## config.mk

```make
export PLATFORM = ihp-sg13g2
export DESIGN_NAME = tx_module
export DESIGN_NICKNAME = d
export VERILOG_FILES = /design/src/rtl/tx_module.sv
export SDC_FILE = /design/constraint.sdc
export NUM_CORES = 1
export LEC_CHECK = 0
export BUFFER_PORTS_ARGS = -buffer_cell sg13g2_buf_1
export CAP_MARGIN = 40
export CORE_MARGIN = 22
export CORE_UTILIZATION = 35
export CTS_CLUSTER_DIAMETER = 50
export CTS_CLUSTER_SIZE = 5
export DETAILED_ROUTE_END_ITERATION = 12
export PLACE_DENSITY = 0.56
export RECOVER_POWER = 50
export SLEW_MARGIN = 25
export SYNTH_ARGS = -nofsm -noshare
export SYNTH_HDL_FRONTEND = slang
export SYNTH_SLANG_ARGS = --single-unit
export TNS_END_PERCENT = 10
```

## constraint.sdc

```tcl
create_clock -name clk_i -period 1.3 [get_ports clk_i]
set_input_delay 0.195 -clock clk_i [delete_from_list [all_inputs] [get_ports clk_i]]
set_output_delay 0.195 -clock clk_i [all_outputs]
set_load 0.02 [all_outputs]
```

## src/rtl/tx_module.sv

```systemverilog
// UART transmit engine: serialises a word LSB-first as start, 5-8 data,
// optional even parity and 1-4 stop bits, 16 baud_en_i strobes per bit.
//
// Ports:
//   clk_i, rst_ni          clock, asynchronous active-low reset
//   baud_en_i              16x oversample strobe
//   tx_en_i                transmitter enable
//   tx_start_i             start request, taken only when tx_ready_o=1
//   tx_data_i              word to send (bits above frame length ignored)
//   tx_conf_i              {data[1:0], stop[1:0], parity_en}
//   uart_tx_o              serial line, idles high
//   tx_ready_o             idle and enabled
//   tx_busy_o              frame in progress
//   tx_done_o              one-clock pulse at frame completion
module tx_module #(
    parameter int MAX_UART_DATA_W      = 8,
    parameter int STOP_CONF_WIDTH      = 2,
    parameter int DATA_CONF_WIDTH      = 2,
    parameter int SAMPLE_COUNTER_WIDTH = 4,
    parameter int TOTAL_CONF_WIDTH     = 5
) (
    input  logic                        clk_i,
    input  logic                        rst_ni,
    input  logic                        baud_en_i,
    input  logic                        tx_en_i,
    input  logic                        tx_start_i,
    input  logic [MAX_UART_DATA_W-1:0]  tx_data_i,
    input  logic [TOTAL_CONF_WIDTH-1:0] tx_conf_i,
    output logic                        uart_tx_o,
    output logic                        tx_ready_o,
    output logic                        tx_busy_o,
    output logic                        tx_done_o
);

    typedef enum logic [2:0] {
        S_DISABLED,
        S_IDLE,
        S_START,
        S_DATA,
        S_PARITY,
        S_STOP
    } state_t;

    state_t                            r_state, w_state_nxt;
    logic [MAX_UART_DATA_W-1:0]        r_data, w_data_nxt;
    logic [2:0]                        r_last_bit, w_last_bit_nxt;
    logic [STOP_CONF_WIDTH-1:0]        r_stop_last, w_stop_last_nxt;
    logic                              r_par_en, w_par_en_nxt;
    logic                              r_parity, w_parity_nxt;
    logic [SAMPLE_COUNTER_WIDTH-1:0]   r_smp_cnt, w_smp_cnt_nxt;
    logic [2:0]                        r_bit_cnt, w_bit_cnt_nxt;
    logic [STOP_CONF_WIDTH-1:0]        r_stop_cnt, w_stop_cnt_nxt;
    logic                              r_tx, w_tx_nxt;
    logic                              r_ready, w_ready_nxt;
    logic                              r_busy, w_busy_nxt;
    logic                              r_done, w_done_nxt;

    logic [DATA_CONF_WIDTH-1:0]        w_conf_data;
    logic [STOP_CONF_WIDTH-1:0]        w_conf_stop;
    logic                              w_conf_par;
    logic [MAX_UART_DATA_W-1:0]        w_mask;
    logic [MAX_UART_DATA_W-1:0]        w_data_masked;
    logic                              w_wrap;

    assign w_conf_data = tx_conf_i[TOTAL_CONF_WIDTH-1 -: DATA_CONF_WIDTH];
    assign w_conf_stop = tx_conf_i[STOP_CONF_WIDTH:1];
    assign w_conf_par  = tx_conf_i[0];

    // Unused high data bits are zeroed so they cannot reach the parity.
    assign w_mask = {MAX_UART_DATA_W{1'b1}}
                    >> (DATA_CONF_WIDTH'(3) - w_conf_data);
    assign w_data_masked = tx_data_i & w_mask;

    // Last strobe of the current bit period.
    assign w_wrap = baud_en_i && (&r_smp_cnt);

    always_comb begin
        w_state_nxt     = r_state;
        w_data_nxt      = r_data;
        w_last_bit_nxt  = r_last_bit;
        w_stop_last_nxt = r_stop_last;
        w_par_en_nxt    = r_par_en;
        w_parity_nxt    = r_parity;
        w_smp_cnt_nxt   = r_smp_cnt;
        w_bit_cnt_nxt   = r_bit_cnt;
        w_stop_cnt_nxt  = r_stop_cnt;
        w_done_nxt      = 1'b0;

        // Counter wraps 15 -> 0 by natural overflow.
        if (r_busy && baud_en_i) begin
            w_smp_cnt_nxt = r_smp_cnt + SAMPLE_COUNTER_WIDTH'(1);
        end

        unique case (r_state)
            S_DISABLED: begin
                if (tx_en_i) begin
                    w_state_nxt = S_IDLE;
                end
            end
            S_IDLE: begin
                if (!tx_en_i) begin
                    w_state_nxt = S_DISABLED;
                end else if (tx_start_i) begin
                    w_state_nxt     = S_START;
                    w_data_nxt      = w_data_masked;
                    w_last_bit_nxt  = {1'b0, w_conf_data} + 3'd4;
                    w_stop_last_nxt = w_conf_stop;
                    w_par_en_nxt    = w_conf_par;
                    w_parity_nxt    = ^w_data_masked;
                    w_smp_cnt_nxt   = '0;
                    w_bit_cnt_nxt   = '0;
                    w_stop_cnt_nxt  = '0;
                end
            end
            S_START: begin
                if (w_wrap) begin
                    w_state_nxt = S_DATA;
                end
            end
            S_DATA: begin
                if (w_wrap) begin
                    if (r_bit_cnt == r_last_bit) begin
                        w_state_nxt = r_par_en ? S_PARITY : S_STOP;
                    end else begin
                        w_bit_cnt_nxt = r_bit_cnt + 3'd1;
                    end
                end
            end
            S_PARITY: begin
                if (w_wrap) begin
                    w_state_nxt = S_STOP;
                end
            end
            S_STOP: begin
                if (w_wrap) begin
                    if (r_stop_cnt == r_stop_last) begin
                        w_done_nxt  = 1'b1;
                        w_state_nxt = tx_en_i ? S_IDLE : S_DISABLED;
                    end else begin
                        w_stop_cnt_nxt = r_stop_cnt
                                         + STOP_CONF_WIDTH'(1);
                    end
                end
            end
            default: begin
                w_state_nxt = S_DISABLED;
            end
        endcase
    end

    // Outputs are decoded from the next state so they register
    // on the same edge as the state change.
    always_comb begin
        w_tx_nxt    = 1'b1;
        w_busy_nxt  = 1'b0;
        w_ready_nxt = (w_state_nxt == S_IDLE);
        unique case (w_state_nxt)
            S_START: begin
                w_tx_nxt   = 1'b0;
                w_busy_nxt = 1'b1;
            end
            S_DATA: begin
                w_tx_nxt   = w_data_nxt[w_bit_cnt_nxt];
                w_busy_nxt = 1'b1;
            end
            S_PARITY: begin
                w_tx_nxt   = w_parity_nxt;
                w_busy_nxt = 1'b1;
            end
            S_STOP: begin
                w_busy_nxt = 1'b1;
            end
            default: begin
                w_tx_nxt = 1'b1;
            end
        endcase
    end

    always_ff @(posedge clk_i or negedge rst_ni) begin
        if (!rst_ni) begin
            r_state     <= S_DISABLED;
            r_data      <= '0;
            r_last_bit  <= '0;
            r_stop_last <= '0;
            r_par_en    <= 1'b0;
            r_parity    <= 1'b0;
            r_smp_cnt   <= '0;
            r_bit_cnt   <= '0;
            r_stop_cnt  <= '0;
            r_tx        <= 1'b1;
            r_ready     <= 1'b0;
            r_busy      <= 1'b0;
            r_done      <= 1'b0;
        end else begin
            r_state     <= w_state_nxt;
            r_data      <= w_data_nxt;
            r_last_bit  <= w_last_bit_nxt;
            r_stop_last <= w_stop_last_nxt;
            r_par_en    <= w_par_en_nxt;
            r_parity    <= w_parity_nxt;
            r_smp_cnt   <= w_smp_cnt_nxt;
            r_bit_cnt   <= w_bit_cnt_nxt;
            r_stop_cnt  <= w_stop_cnt_nxt;
            r_tx        <= w_tx_nxt;
            r_ready     <= w_ready_nxt;
            r_busy      <= w_busy_nxt;
            r_done      <= w_done_nxt;
        end
    end

    assign uart_tx_o  = r_tx;
    assign tx_ready_o = r_ready;
    assign tx_busy_o  = r_busy;
    assign tx_done_o  = r_done;

endmodule
```

==> out/results.md, run 1 <==
Synth
• **number of nets produced by synthesis** 215
• **post-synthesis instance area** 0.00322 sq mm
• **library cell with the largest summed area after synthesis** dfrbpq_1
• **Yosys top cell area share** 47.2%
• **post-synthesis cell count** 197
• **number of warnings issued by yosys** 1
• **most area-consuming cells after synthesis** dfrbpq_1 47%, o21ai_1 6.2%, mux2_1 4.5%, nand2_1 4.3%, xnor2_1 4.1%
• **most common library cells after synthesis** 31 x dfrbpq_1, 22 x o21ai_1, 19 x nand2_1
• **sequential area share after synthesis** 47.2%
• **leading register cell type out of synthesis** dfrbpq_1
• **most frequent cell after synthesis** dfrbpq_1
• **synthesized area divided by synthesized cell count** 16.3 sq um
• **synthesized flop and latch total** 31
• **number of distinct standard cells referenced by the synthesized netlist** 31

STA
• **max-fanout violation count** 0
• **Slew Viols, Final** 0
• **highest attainable clock frequency** 762 MHz
• **unrepaired setup endpoints after global routing** yes
• **Max transition margin** 90.8%
• **share of the cycle needed by the critical path after routing** 101%
• **final setup vio count** 1
• **Final Critical Period** 1.31 ns
• **actual slew at the worst max-slew pin** 0.230 ns
• **Final Skew** 0.00335 ns
• **final hold violations** 0
• **total negative setup slack** -0.0120 ns
• **min setup slack post-route** -0.0120 ns

Global routing
• **global-route wire length before repair** 9.91 mm
• **Metal2 layer usage reported by global route** 11.1%
• **Metal3 Usage GRT** 7.96%
• **GR Metal4 Demand/Resource** 0.0482%
• **layer carrying the most global-route usage** Metal2
• **antenna violations before repair** 0
• **vias in the first global route** 1,683
• **pin count of the biggest net entering global routing** 9
• **global route overflow** 0
• **total routing usage reported by global routing** 4.69%

Floorplanning
• **tap cell instance count** 0
• **Vert. Die Dim** 140 um
• **Die X-Extent** 140 um
• **Placement Rows** 25
• **effective utilization at floorplan** 35.7%
• **core outline area** 0.00903 sq mm
• **die area** 0.0196 sq mm
• **number of top-level pins** 22

Clocking
• **clk buf depth** 2
• **clock-pin slew on the worst setup and hold paths** 0.04 ns
• **number of buffers inserted for hold repair after clock tree synthesis** 0
• **Clock H-tree levels** 3
• **root buffer selected by CTS** buf_4
• **cts bufs inserted** 9
• **CTS tree** done
• **clock latency reported for the late side of the worst-skew pair** 0.23 ns
• **clock sink count** 31

Drt
• **detailed-route via count** 1,596
• **antenna-violating nets left** 0
• **first-pass iteration count of the detailed router** 4
• **count of unresolved DRC violations after routing** 0
• **detailed-route wire length** 6.27 mm
• **routed length per instance** 22.4 um
• **vias per std cell** 5.70
• **violation count after the first detailed-routing iteration** 51

Worst hold path
• **beginning of the worst hold path** tx_conf_i[2]
• **worst min path class** input port to flop

Setup path
• **family of cells with the greatest summed delay on the critical path** compound AO/OA/AOI/OAI gates
• **Critical Path End Type** flop
• **category of the worst setup path launch point** flop
• **classification of the worst setup path** flop to flop
• **flop2flop setup slack** -0.01 ns
• **sum of buffers and inverters on the critical path** 1
• **peak per-stage delay on the critical path** 0.19 ns
• **largest driver fanout on the critical path** 4
• **data arrival time of the critical path** 1.42 ns
• **library cell contributing the largest single delay on the critical path** dfrbpq_1
• **launch point of the worst path** r_state[1]
• **Cell Chain, Critical Path** nand3b_1 > or2_1 > buf_1 > a21oi_1 > mux2_1 > a221oi_1 > o21ai_1 > a21o_1
• **worst endpoint required time** 1.41 ns
• **worst flop-to-flop path startpoint** r_state[1]

Placement
• **Post-Place Cell Area** 0.00372 sq mm
• **Port Buffer Count** 21
• **hpwl dp** 4.89 mm
• **placer's final routability congestion estimate** 0.494
• **worst-case setup slack after placement** -0.0753 ns

Power
• **maximum vdd drop** 0.00523 V
• **power per cell area** 887 mW/mm^2
• **leak pwr** 331 nW
• **total power draw** 3.48 mW

Finish
• **core utilization of the finished layout** 43.5%
• **number of nets in the layout** 299
• **final design area excluding fillers** 0.00392 sq mm
• **total inserted antenna cells** 0
• **proportion of layout cells with a drive suffix above 1** 11.4%
• **Area Growth Syn to Fin** 21.9%

Outcome
• **violated checks** negative setup slack
• **run status** finished, violations left

Run
• **count of maximum capacitance violations** 0

[flip-flops by register name (all words and copies together), names as in the netlist, 2 cells and up]
register / cells
r_state: 3
r_bit_cnt: 3
r_last_bit: 3
r_smp_cnt: 4
r_data: 8
r_stop_last: 2
r_stop_cnt: 2
[worst paths after layout]
check	end	cells past startpoint
max in group asynchronous	r_bit_cnt[1]	3
setup reg to reg	uart_tx_o	8
min in group asynchronous	r_par_en	1
hold / removal	r_stop_last[1]	2
setup / recovery	uart_tx_o	8
hold reg to reg	r_last_bit[2]	1
[per-stage QoR]
stage | instances | hold WS [ns]
6_report | 280 | 0.153
4_1_cts | 280 | 0.142
3_5_place_dp | 261 | 0.295
5_1_grt | 280 | 0.135
2_1_floorplan | 197 | 0.262
3_3_place_gp | 261 | 0.286
[report_power, final]
part / switching [mW] / internal, mW
sequential: 0.136 / 1.77
combinational: 0.550 / 0.536
clock: 0.228 / 0.255
total: 0.914 / 2.56
[routing by layer]
metal,routed length (um),part of all wire [%]
Metal3,2910,46
Metal4,104,1.7
Metal5,0,0
Metal2,3260,52
[area by class of cell]
cell class | count | area (sq um)
Clock buffer | 9 | 131
Clock inverter | 1 | 5.44
Fill cell | 588 | 5100
Inverter | 12 | 65.3
Multi-Input combinational cell | 149 | 1590
Sequential cell | 31 | 1520
Timing Repair Buffer | 78 | 604
[worst reg2reg max path, delay by kind of cell (launching register included)]
| family | cells | stage delay (ns) |
|---|---|---|
| DFF | 1 | 0.19 |
| muxes | 1 | 0.13 |
| buffers and inverters | 1 | 0.12 |
| and+or+nand+nor | 2 | 0.33 |
| AOI/OAI and AO/OA | 4 | 0.43 |
[timing repair]
| item | in CTS | in global routing |
|---|---|---|
| setup buffers | 9 | 0 |
| resized for setup | 7 | 3 |
| pin swaps | 8 | 4 |
| setup endpoints to repair | 1 | 1 |
[cell families (layout without fill, tap and decap cells)]
| family | Yosys count | count (layout) | share of synthesized area, % |
|---|---|---|---|
| buffers and inverters | 17 | 100 | 3.89 |
| AOI/OAI and AO/OA | 39 | 39 | 11.9 |
| muxes | 11 | 11 | 6.37 |
| and+or+nand+nor | 82 | 82 | 23.0 |
| xor gates and xnor gates | 17 | 17 | 7.67 |
| DFF | 31 | 31 | 47.2 |
[placed cells by master (no fill, tap or decap), drive strengths merged, types with 9 or more instances in the layout]
cell type  count
o21ai         22
xnor2          9
nand2         20
inv           13
mux2          11
nor2          15
a21oi          9
dfrbpq        31
nand3         11
buf           87
Power figures use the tool's default switching activity.
==> run 2: changes to the inputs <==
--- a/config.mk
+++ b/config.mk
@@ -7,11 +7,13 @@
 export LEC_CHECK = 0
 export BUFFER_PORTS_ARGS = -buffer_cell sg13g2_buf_1
 export CAP_MARGIN = 40
+export CORE_ASPECT_RATIO = 2
 export CORE_MARGIN = 22
 export CORE_UTILIZATION = 35
 export CTS_CLUSTER_DIAMETER = 50
 export CTS_CLUSTER_SIZE = 5
 export DETAILED_ROUTE_END_ITERATION = 12
+export GPL_ROUTABILITY_DRIVEN = 0
 export PLACE_DENSITY = 0.56
 export RECOVER_POWER = 50
 export SLEW_MARGIN = 25
==> run 2 against run 1 <==
Effect of this change:
- the flow still finishes with violations (negative setup slack)
- sequential cell count unchanged
- non-clock buffer count up 1
- die area increased by 2.6%
- cell count increased by 0.36%
- clock-buffer cell count is the same
- critical path depth is the same
- hold slack better by 0.0060 ns
- critical endpoint unchanged
- largest power group unchanged
==> out/results.md, run 2 (synthesis results as in run 1) <==
Finish
• **proportion of layout cells with a drive suffix above 1** 9.25%
• **core utilization of the finished layout** 43.9%
• **total inserted antenna cells** 0
• **largest registers in the final layout** r_data: 8 flops, r_smp_cnt: 4 flops
• **Area Growth Syn to Fin** 22.0%
• **top library cells by usage in the layout, fill and taps aside** 73 x buf_1, 29 x dfrbpq_1, 22 x o21ai_1
• **most common cell after layout, fill and taps aside** buf_1
• **number of nets in the layout** 300
• **number of flip-flops under the largest register name** 8
• **final design area excluding fillers** 0.00393 sq mm
• **register with the most flip-flops** r_data

Floorplanning
• **core outline area** 0.00895 sq mm
• **Vert. Die Dim** 180 um
• **effective utilization at floorplan** 35.9%
• **number of top-level pins** 22
• **die area** 0.0201 sq mm
• **Placement Rows** 35
• **Die X-Extent** 112 um
• **tap cell instance count** 0

Setup path
• **category of the worst setup path launch point** flop
• **classification of the worst setup path** flop to flop
• **largest driver fanout on the critical path** 7
• **worst endpoint required time** 1.41 ns
• **Critical Path End Type** flop
• **data arrival time of the critical path** 1.43 ns

STA
• **min setup slack post-route** -0.0196 ns
• **Max transition margin** 91.0%
• **Final Skew** 0.00839 ns
• **Final Critical Period** 1.32 ns
• **actual slew at the worst max-slew pin** 0.227 ns
• **Worst Hold Slack** 0.159 ns
• **highest attainable clock frequency** 758 MHz
• **unrepaired setup endpoints after global routing** yes
• **share of the cycle needed by the critical path after routing** 102%
• **max-fanout violation count** 0
• **Slew Viols, Final** 0
• **final hold violations** 0
• **final setup vio count** 1

Drt
• **detailed-route wire length** 6.68 mm
• **routed length on Metal4** 173 um
• **vias per std cell** 5.79
• **detailed-route via count** 1,627
• **violation count after the first detailed-routing iteration** 73
• **first-pass iteration count of the detailed router** 4
• **routed length per instance** 23.8 um
• **count of unresolved DRC violations after routing** 0
• **Metal3 WL** 2.18 mm
• **Metal2 layer wirelength in the final routing** 4.33 mm
• **antenna-violating nets left** 0

Clocking
• **CTS tree** done
• **clock latency reported for the late side of the worst-skew pair** 0.22 ns
• **root buffer selected by CTS** buf_4
• **clock-pin slew on the worst setup and hold paths** 0.04 ns
• **number of buffers inserted for hold repair after clock tree synthesis** 0
• **cts bufs inserted** 9
• **clock sink count** 31
• **clk buf depth** 2
• **Clock H-tree levels** 3

Power
• **internal portion of total power** 2.53 mW
• **part of the total power dissipated in the clock network** 13.9%
• **Gate power share** 30.7%
• **maximum vdd drop** 0.00561 V
• **share of power burned in registers** 55.4%
• **total power draw** 3.44 mW
• **power per cell area** 876 mW/mm^2
• **Net Sw Frac** 26.4%
• **total net switching power** 0.909 mW
• **leak pwr** 322 nW

Global routing
• **total routing usage reported by global routing** 5.18%
• **global route overflow** 0
• **antenna violations before repair** 0
• **vias in the first global route** 1,639
• **pin count of the biggest net entering global routing** 9
• **global-route wire length before repair** 10.7 mm

Outcome
• **violated checks** negative setup slack
• **run status** finished, violations left

Run
• **count of maximum capacitance violations** 0

Placement
• **Port Buffer Count** 21
• **Post-Place Cell Area** 0.00375 sq mm
• **hpwl dp** 5.50 mm

Worst hold path
• **worst min path class** input port to flop

## run 2: worst max-delay path, cell delays in order, from the launching register on
cell and delay, ns:
dfrbpq_1 0.20, xor2_1 0.19, or3_2 0.17, nand2_2 0.13
buf_1 0.11, o21ai_1 0.11, o21ai_1 0.08, a21o_1 0.12
a21o_1 0.10
## run 2: per-layer routing
metal	share of wire, %	GRT usage (%)	vias to the layer above
Metal4	2.6	0	0
Metal2	65	16.4	725
Metal5	0	0	-
Metal1	-	-	871
Metal3	33	5.85	31
## run 2: area by class of cell
cell class	count	area [sq um]
Clock buffer	9	131
Sequential cell	31	1520
Clock inverter	1	5.44
Fill cell	596	5030
Inverter	12	65.3
Multi-Input combinational cell	149	1590
Timing Repair Buffer	79	615
## run 2: per-stage QoR
step | std cells | worst slack [ns] | TNS, ns
2_1_floorplan | 197 | 0.0168 | 0
3_3_place_gp | 270 | -0.0850 | -0.0850
3_5_place_dp | 270 | -0.0930 | -0.0930
4_1_cts | 281 | 0.00208 | 0
5_1_grt | 281 | -0.101 | -0.101
6_report | 281 | -0.0196 | -0.0196
## run 2: repair_timing
action / in CTS / in global routing
setup buffers: 1 / 0
endpoints found under the setup margin: 1 / 9
resized for setup: 2 / 5
pin swaps: 3 / 1
## run 2: power groups by stage
stage / clock network [mW] / logic, mW / registers [mW]
4_1_cts: 0.495 / 1.04 / 1.91
6_report: 0.479 / 1.05 / 1.91
2_1_floorplan: 0 / 0.672 / 1.91
5_1_grt: 0.537 / 1.17 / 1.94
3_3_place_gp: 0 / 1.02 / 1.92
3_5_place_dp: 0 / 1.03 / 1.92
## run 2: final timing paths
path / cells past startpoint / from / slack, ns / to
worst max-delay path: 8 / r_bit_cnt[0] / -0.02 / uart_tx_o
worst min-delay path: 3 / tx_data_i[7] / 0.16 / r_data[7]
worst max register to register: 8 / r_bit_cnt[0] / -0.02 / uart_tx_o
worst min register to register: 2 / r_parity / 0.30 / r_parity
max in group asynchronous: 3 / rst_ni / 0.55 / r_smp_cnt[3]
min in group asynchronous: 1 / rst_ni / 0.30 / r_data[5]
==> run 3: changes to the inputs <==
--- a/config.mk
+++ b/config.mk
@@ -7,14 +7,13 @@
 export LEC_CHECK = 0
 export BUFFER_PORTS_ARGS = -buffer_cell sg13g2_buf_1
 export CAP_MARGIN = 40
-export CORE_ASPECT_RATIO = 2
 export CORE_MARGIN = 22
-export CORE_UTILIZATION = 35
+export CORE_UTILIZATION = 45
 export CTS_CLUSTER_DIAMETER = 50
 export CTS_CLUSTER_SIZE = 5
 export DETAILED_ROUTE_END_ITERATION = 12
 export GPL_ROUTABILITY_DRIVEN = 0
-export PLACE_DENSITY = 0.56
+export PLACE_DENSITY = 0.69
 export RECOVER_POWER = 50
 export SLEW_MARGIN = 25
 export SYNTH_ARGS = -nofsm -noshare
==> run 3 against run 2 <==
Effect of this change:
- the flow now finishes without violations
- cell count is 1.1% lower
- critical endpoint unchanged
- combinational power about the same
- critical path type unchanged
- global-route usage hardly changed
- via count shrank 3.2%
- worst setup slack better by 0.031 ns
==> out/results.md, run 3 (synthesis results as in run 1) <==
Outcome
• **run status** finished clean

Global routing
• **global route overflow** 0
• **total routing usage reported by global routing** 5.18%
• **vias in the first global route** 1,602
• **global-route wire length before repair** 9.33 mm
• **antenna violations before repair** 0
• **pin count of the biggest net entering global routing** 9

Clocking
• **number of buffers inserted for hold repair after clock tree synthesis** 0
• **Clock H-tree levels** 3
• **CTS tree** done
• **root buffer selected by CTS** buf_4
• **clk buf depth** 2
• **cts bufs inserted** 9
• **clock-pin slew on the worst setup and hold paths** 0.04 ns
• **clock sink count** 31
• **clock latency reported for the late side of the worst-skew pair** 0.22 ns

STA
• **final setup vio count** 0
• **Max transition margin** 91.2%
• **share of the cycle needed by the critical path after routing** 99.2%
• **unrepaired setup endpoints after global routing** yes
• **Slew Viols, Final** 0
• **max-fanout violation count** 0
• **Final Critical Period** 1.29 ns
• **actual slew at the worst max-slew pin** 0.220 ns
• **Final Skew** 0.00469 ns
• **final hold violations** 0
• **highest attainable clock frequency** 776 MHz

Drt
• **violation count after the first detailed-routing iteration** 58
• **count of unresolved DRC violations after routing** 0
• **Metal2 layer wirelength in the final routing** 3.09 mm
• **antenna-violating nets left** 0
• **vias per std cell** 5.67
• **routed length on Metal4** 58 um
• **routed length per instance** 20.8 um
• **first-pass iteration count of the detailed router** 4
• **detailed-route via count** 1,575
• **detailed-route wire length** 5.78 mm
• **Metal3 WL** 2.63 mm

Setup path
• **classification of the worst setup path** flop to flop
• **worst endpoint required time** 1.40 ns
• **Critical Path End Type** flop
• **peak per-stage delay on the critical path** 0.23 ns
• **largest driver fanout on the critical path** 4
• **category of the worst setup path launch point** flop
• **most used cell along the critical path** a21o_1
• **Cell Chain, Critical Path** xor2_1 > or3_2 > nand2_2 > buf_1 > mux2_2 > nor2_1 > a21o_1 > a21o_1
• **library cell contributing the largest single delay on the critical path** or3_2
• **data arrival time of the critical path** 1.39 ns

Floorplanning
• **Placement Rows** 22
• **effective utilization at floorplan** 45.8%
• **die area** 0.0165 sq mm
• **core outline area** 0.00703 sq mm
• **number of top-level pins** 22
• **tap cell instance count** 0
• **Die X-Extent** 129 um
• **Vert. Die Dim** 129 um

Finish
• **number of flip-flops under the largest register name** 8
• **FILL cells** 410
• **proportion of layout cells with a drive suffix above 1** 10.8%
• **total inserted antenna cells** 0
• **number of nets in the layout** 297
• **top library cells by usage in the layout, fill and taps aside** 69 x buf_1, 29 x dfrbpq_1, 22 x o21ai_1
• **register with the most flip-flops** r_data
• **Area Growth Syn to Fin** 21.4%
• **Final Instance Count excl. Fillers** 278
• **largest registers in the final layout** r_data: 8 flops, r_smp_cnt: 4 flops
• **most common cell after layout, fill and taps aside** buf_1
• **core utilization of the finished layout** 55.6%

Worst hold path
• **worst min path class** input port to flop

Power
• **total power draw** 3.40 mW
• **total net switching power** 0.878 mW
• **maximum vdd drop** 0.00526 V
• **power per cell area** 870 mW/mm^2
• **internal portion of total power** 2.52 mW
• **part of the total power dissipated in the clock network** 13.7%
• **leak pwr** 211 nW
• **share of power burned in registers** 56.3%
• **Net Sw Frac** 25.8%
• **Gate power share** 30.0%

Run
• **count of maximum capacitance violations** 0

Placement
• **instance count after placement with tap cells included** 264
• **Port Buffer Count** 21
• **hpwl dp** 4.66 mm

==> run 3: final cells by class <==
| class | instances | area, sq um | share of cell area (%) |
|---|---|---|---|
| clock inverters | 1 | 5.44 | 0.139 |
| multi-input cells | 149 | 1600 | 40.9 |
| repair buffers | 76 | 584 | 15.0 |
| inverters | 12 | 65.3 | 1.67 |
| flip-flops and latches | 31 | 1520 | 39.0 |
| clock buffers | 9 | 131 | 3.34 |
==> run 3: layer usage <==
metal | vias up | track usage, % | part of all wire (%)
Metal5 | - | 0 | 0
Metal4 | 0 | 0 | 1.0
Metal3 | 18 | 8.31 | 46
Metal2 | 689 | 13.0 | 53
Metal1 | 868 | - | -
==> run 3: per-stage QoR <==
stage / worst slack (ns) / instance area, sq um / TNS [ns] / hold slack, ns
2_1_floorplan: 0.0168 / 3220 / 0 / 0.262
3_3_place_gp: -0.0231 / 3730 / -0.0231 / 0.281
3_5_place_dp: -0.0450 / 3730 / -0.0450 / 0.283
4_1_cts: 0.00472 / 3890 / 0 / 0.150
5_1_grt: -0.0571 / 3910 / -0.0571 / 0.142
6_report: 0.0110 / 3910 / 0 / 0.164
==> run 3: power groups by stage <==
stage,sequential (mW),combinational [mW],clock [mW]
6_report,1.91,1.02,0.465
5_1_grt,1.94,1.13,0.519
4_1_cts,1.91,0.996,0.485
3_5_place_dp,1.92,0.984,0
3_3_place_gp,1.92,0.974,0
2_1_floorplan,1.91,0.672,0
==> run 3: worst max-delay path: cells and delay by family (launching register included) <==
| kind | cells | cell delay, ns |
|---|---|---|
| compound gates | 2 | 0.18 |
| mux | 1 | 0.19 |
| buf+inv | 1 | 0.11 |
| simple gates | 3 | 0.35 |
| xor+xnor | 1 | 0.13 |
| flops | 1 | 0.20 |
==> run 3: path summary, 6_finish.rpt <==
| path | start | end | slack (ns) | depth (start not counted) |
|---|---|---|---|---|
| min in group asynchronous | rst_ni | r_data[3] | 0.31 | 1 |
| min | tx_data_i[7] | r_data[7] | 0.16 | 3 |
| min reg2reg | r_last_bit[2] | r_last_bit[2] | 0.30 | 1 |
| max in group asynchronous | rst_ni | r_stop_last[0] | 0.46 | 3 |
| max | r_bit_cnt[0] | uart_tx_o | 0.01 | 8 |
| max reg2reg | r_bit_cnt[0] | uart_tx_o | 0.01 | 8 |
==> run 3: repair_timing <==
item                                    4_1_cts  5_1_grt
endpoints found under the setup margin        1        1
gates cloned                                  0        0
setup buffers                                 2        2
pin swaps                                     4        8
gates resized for setup                       4        5
endpoints found under the hold margin         0        0
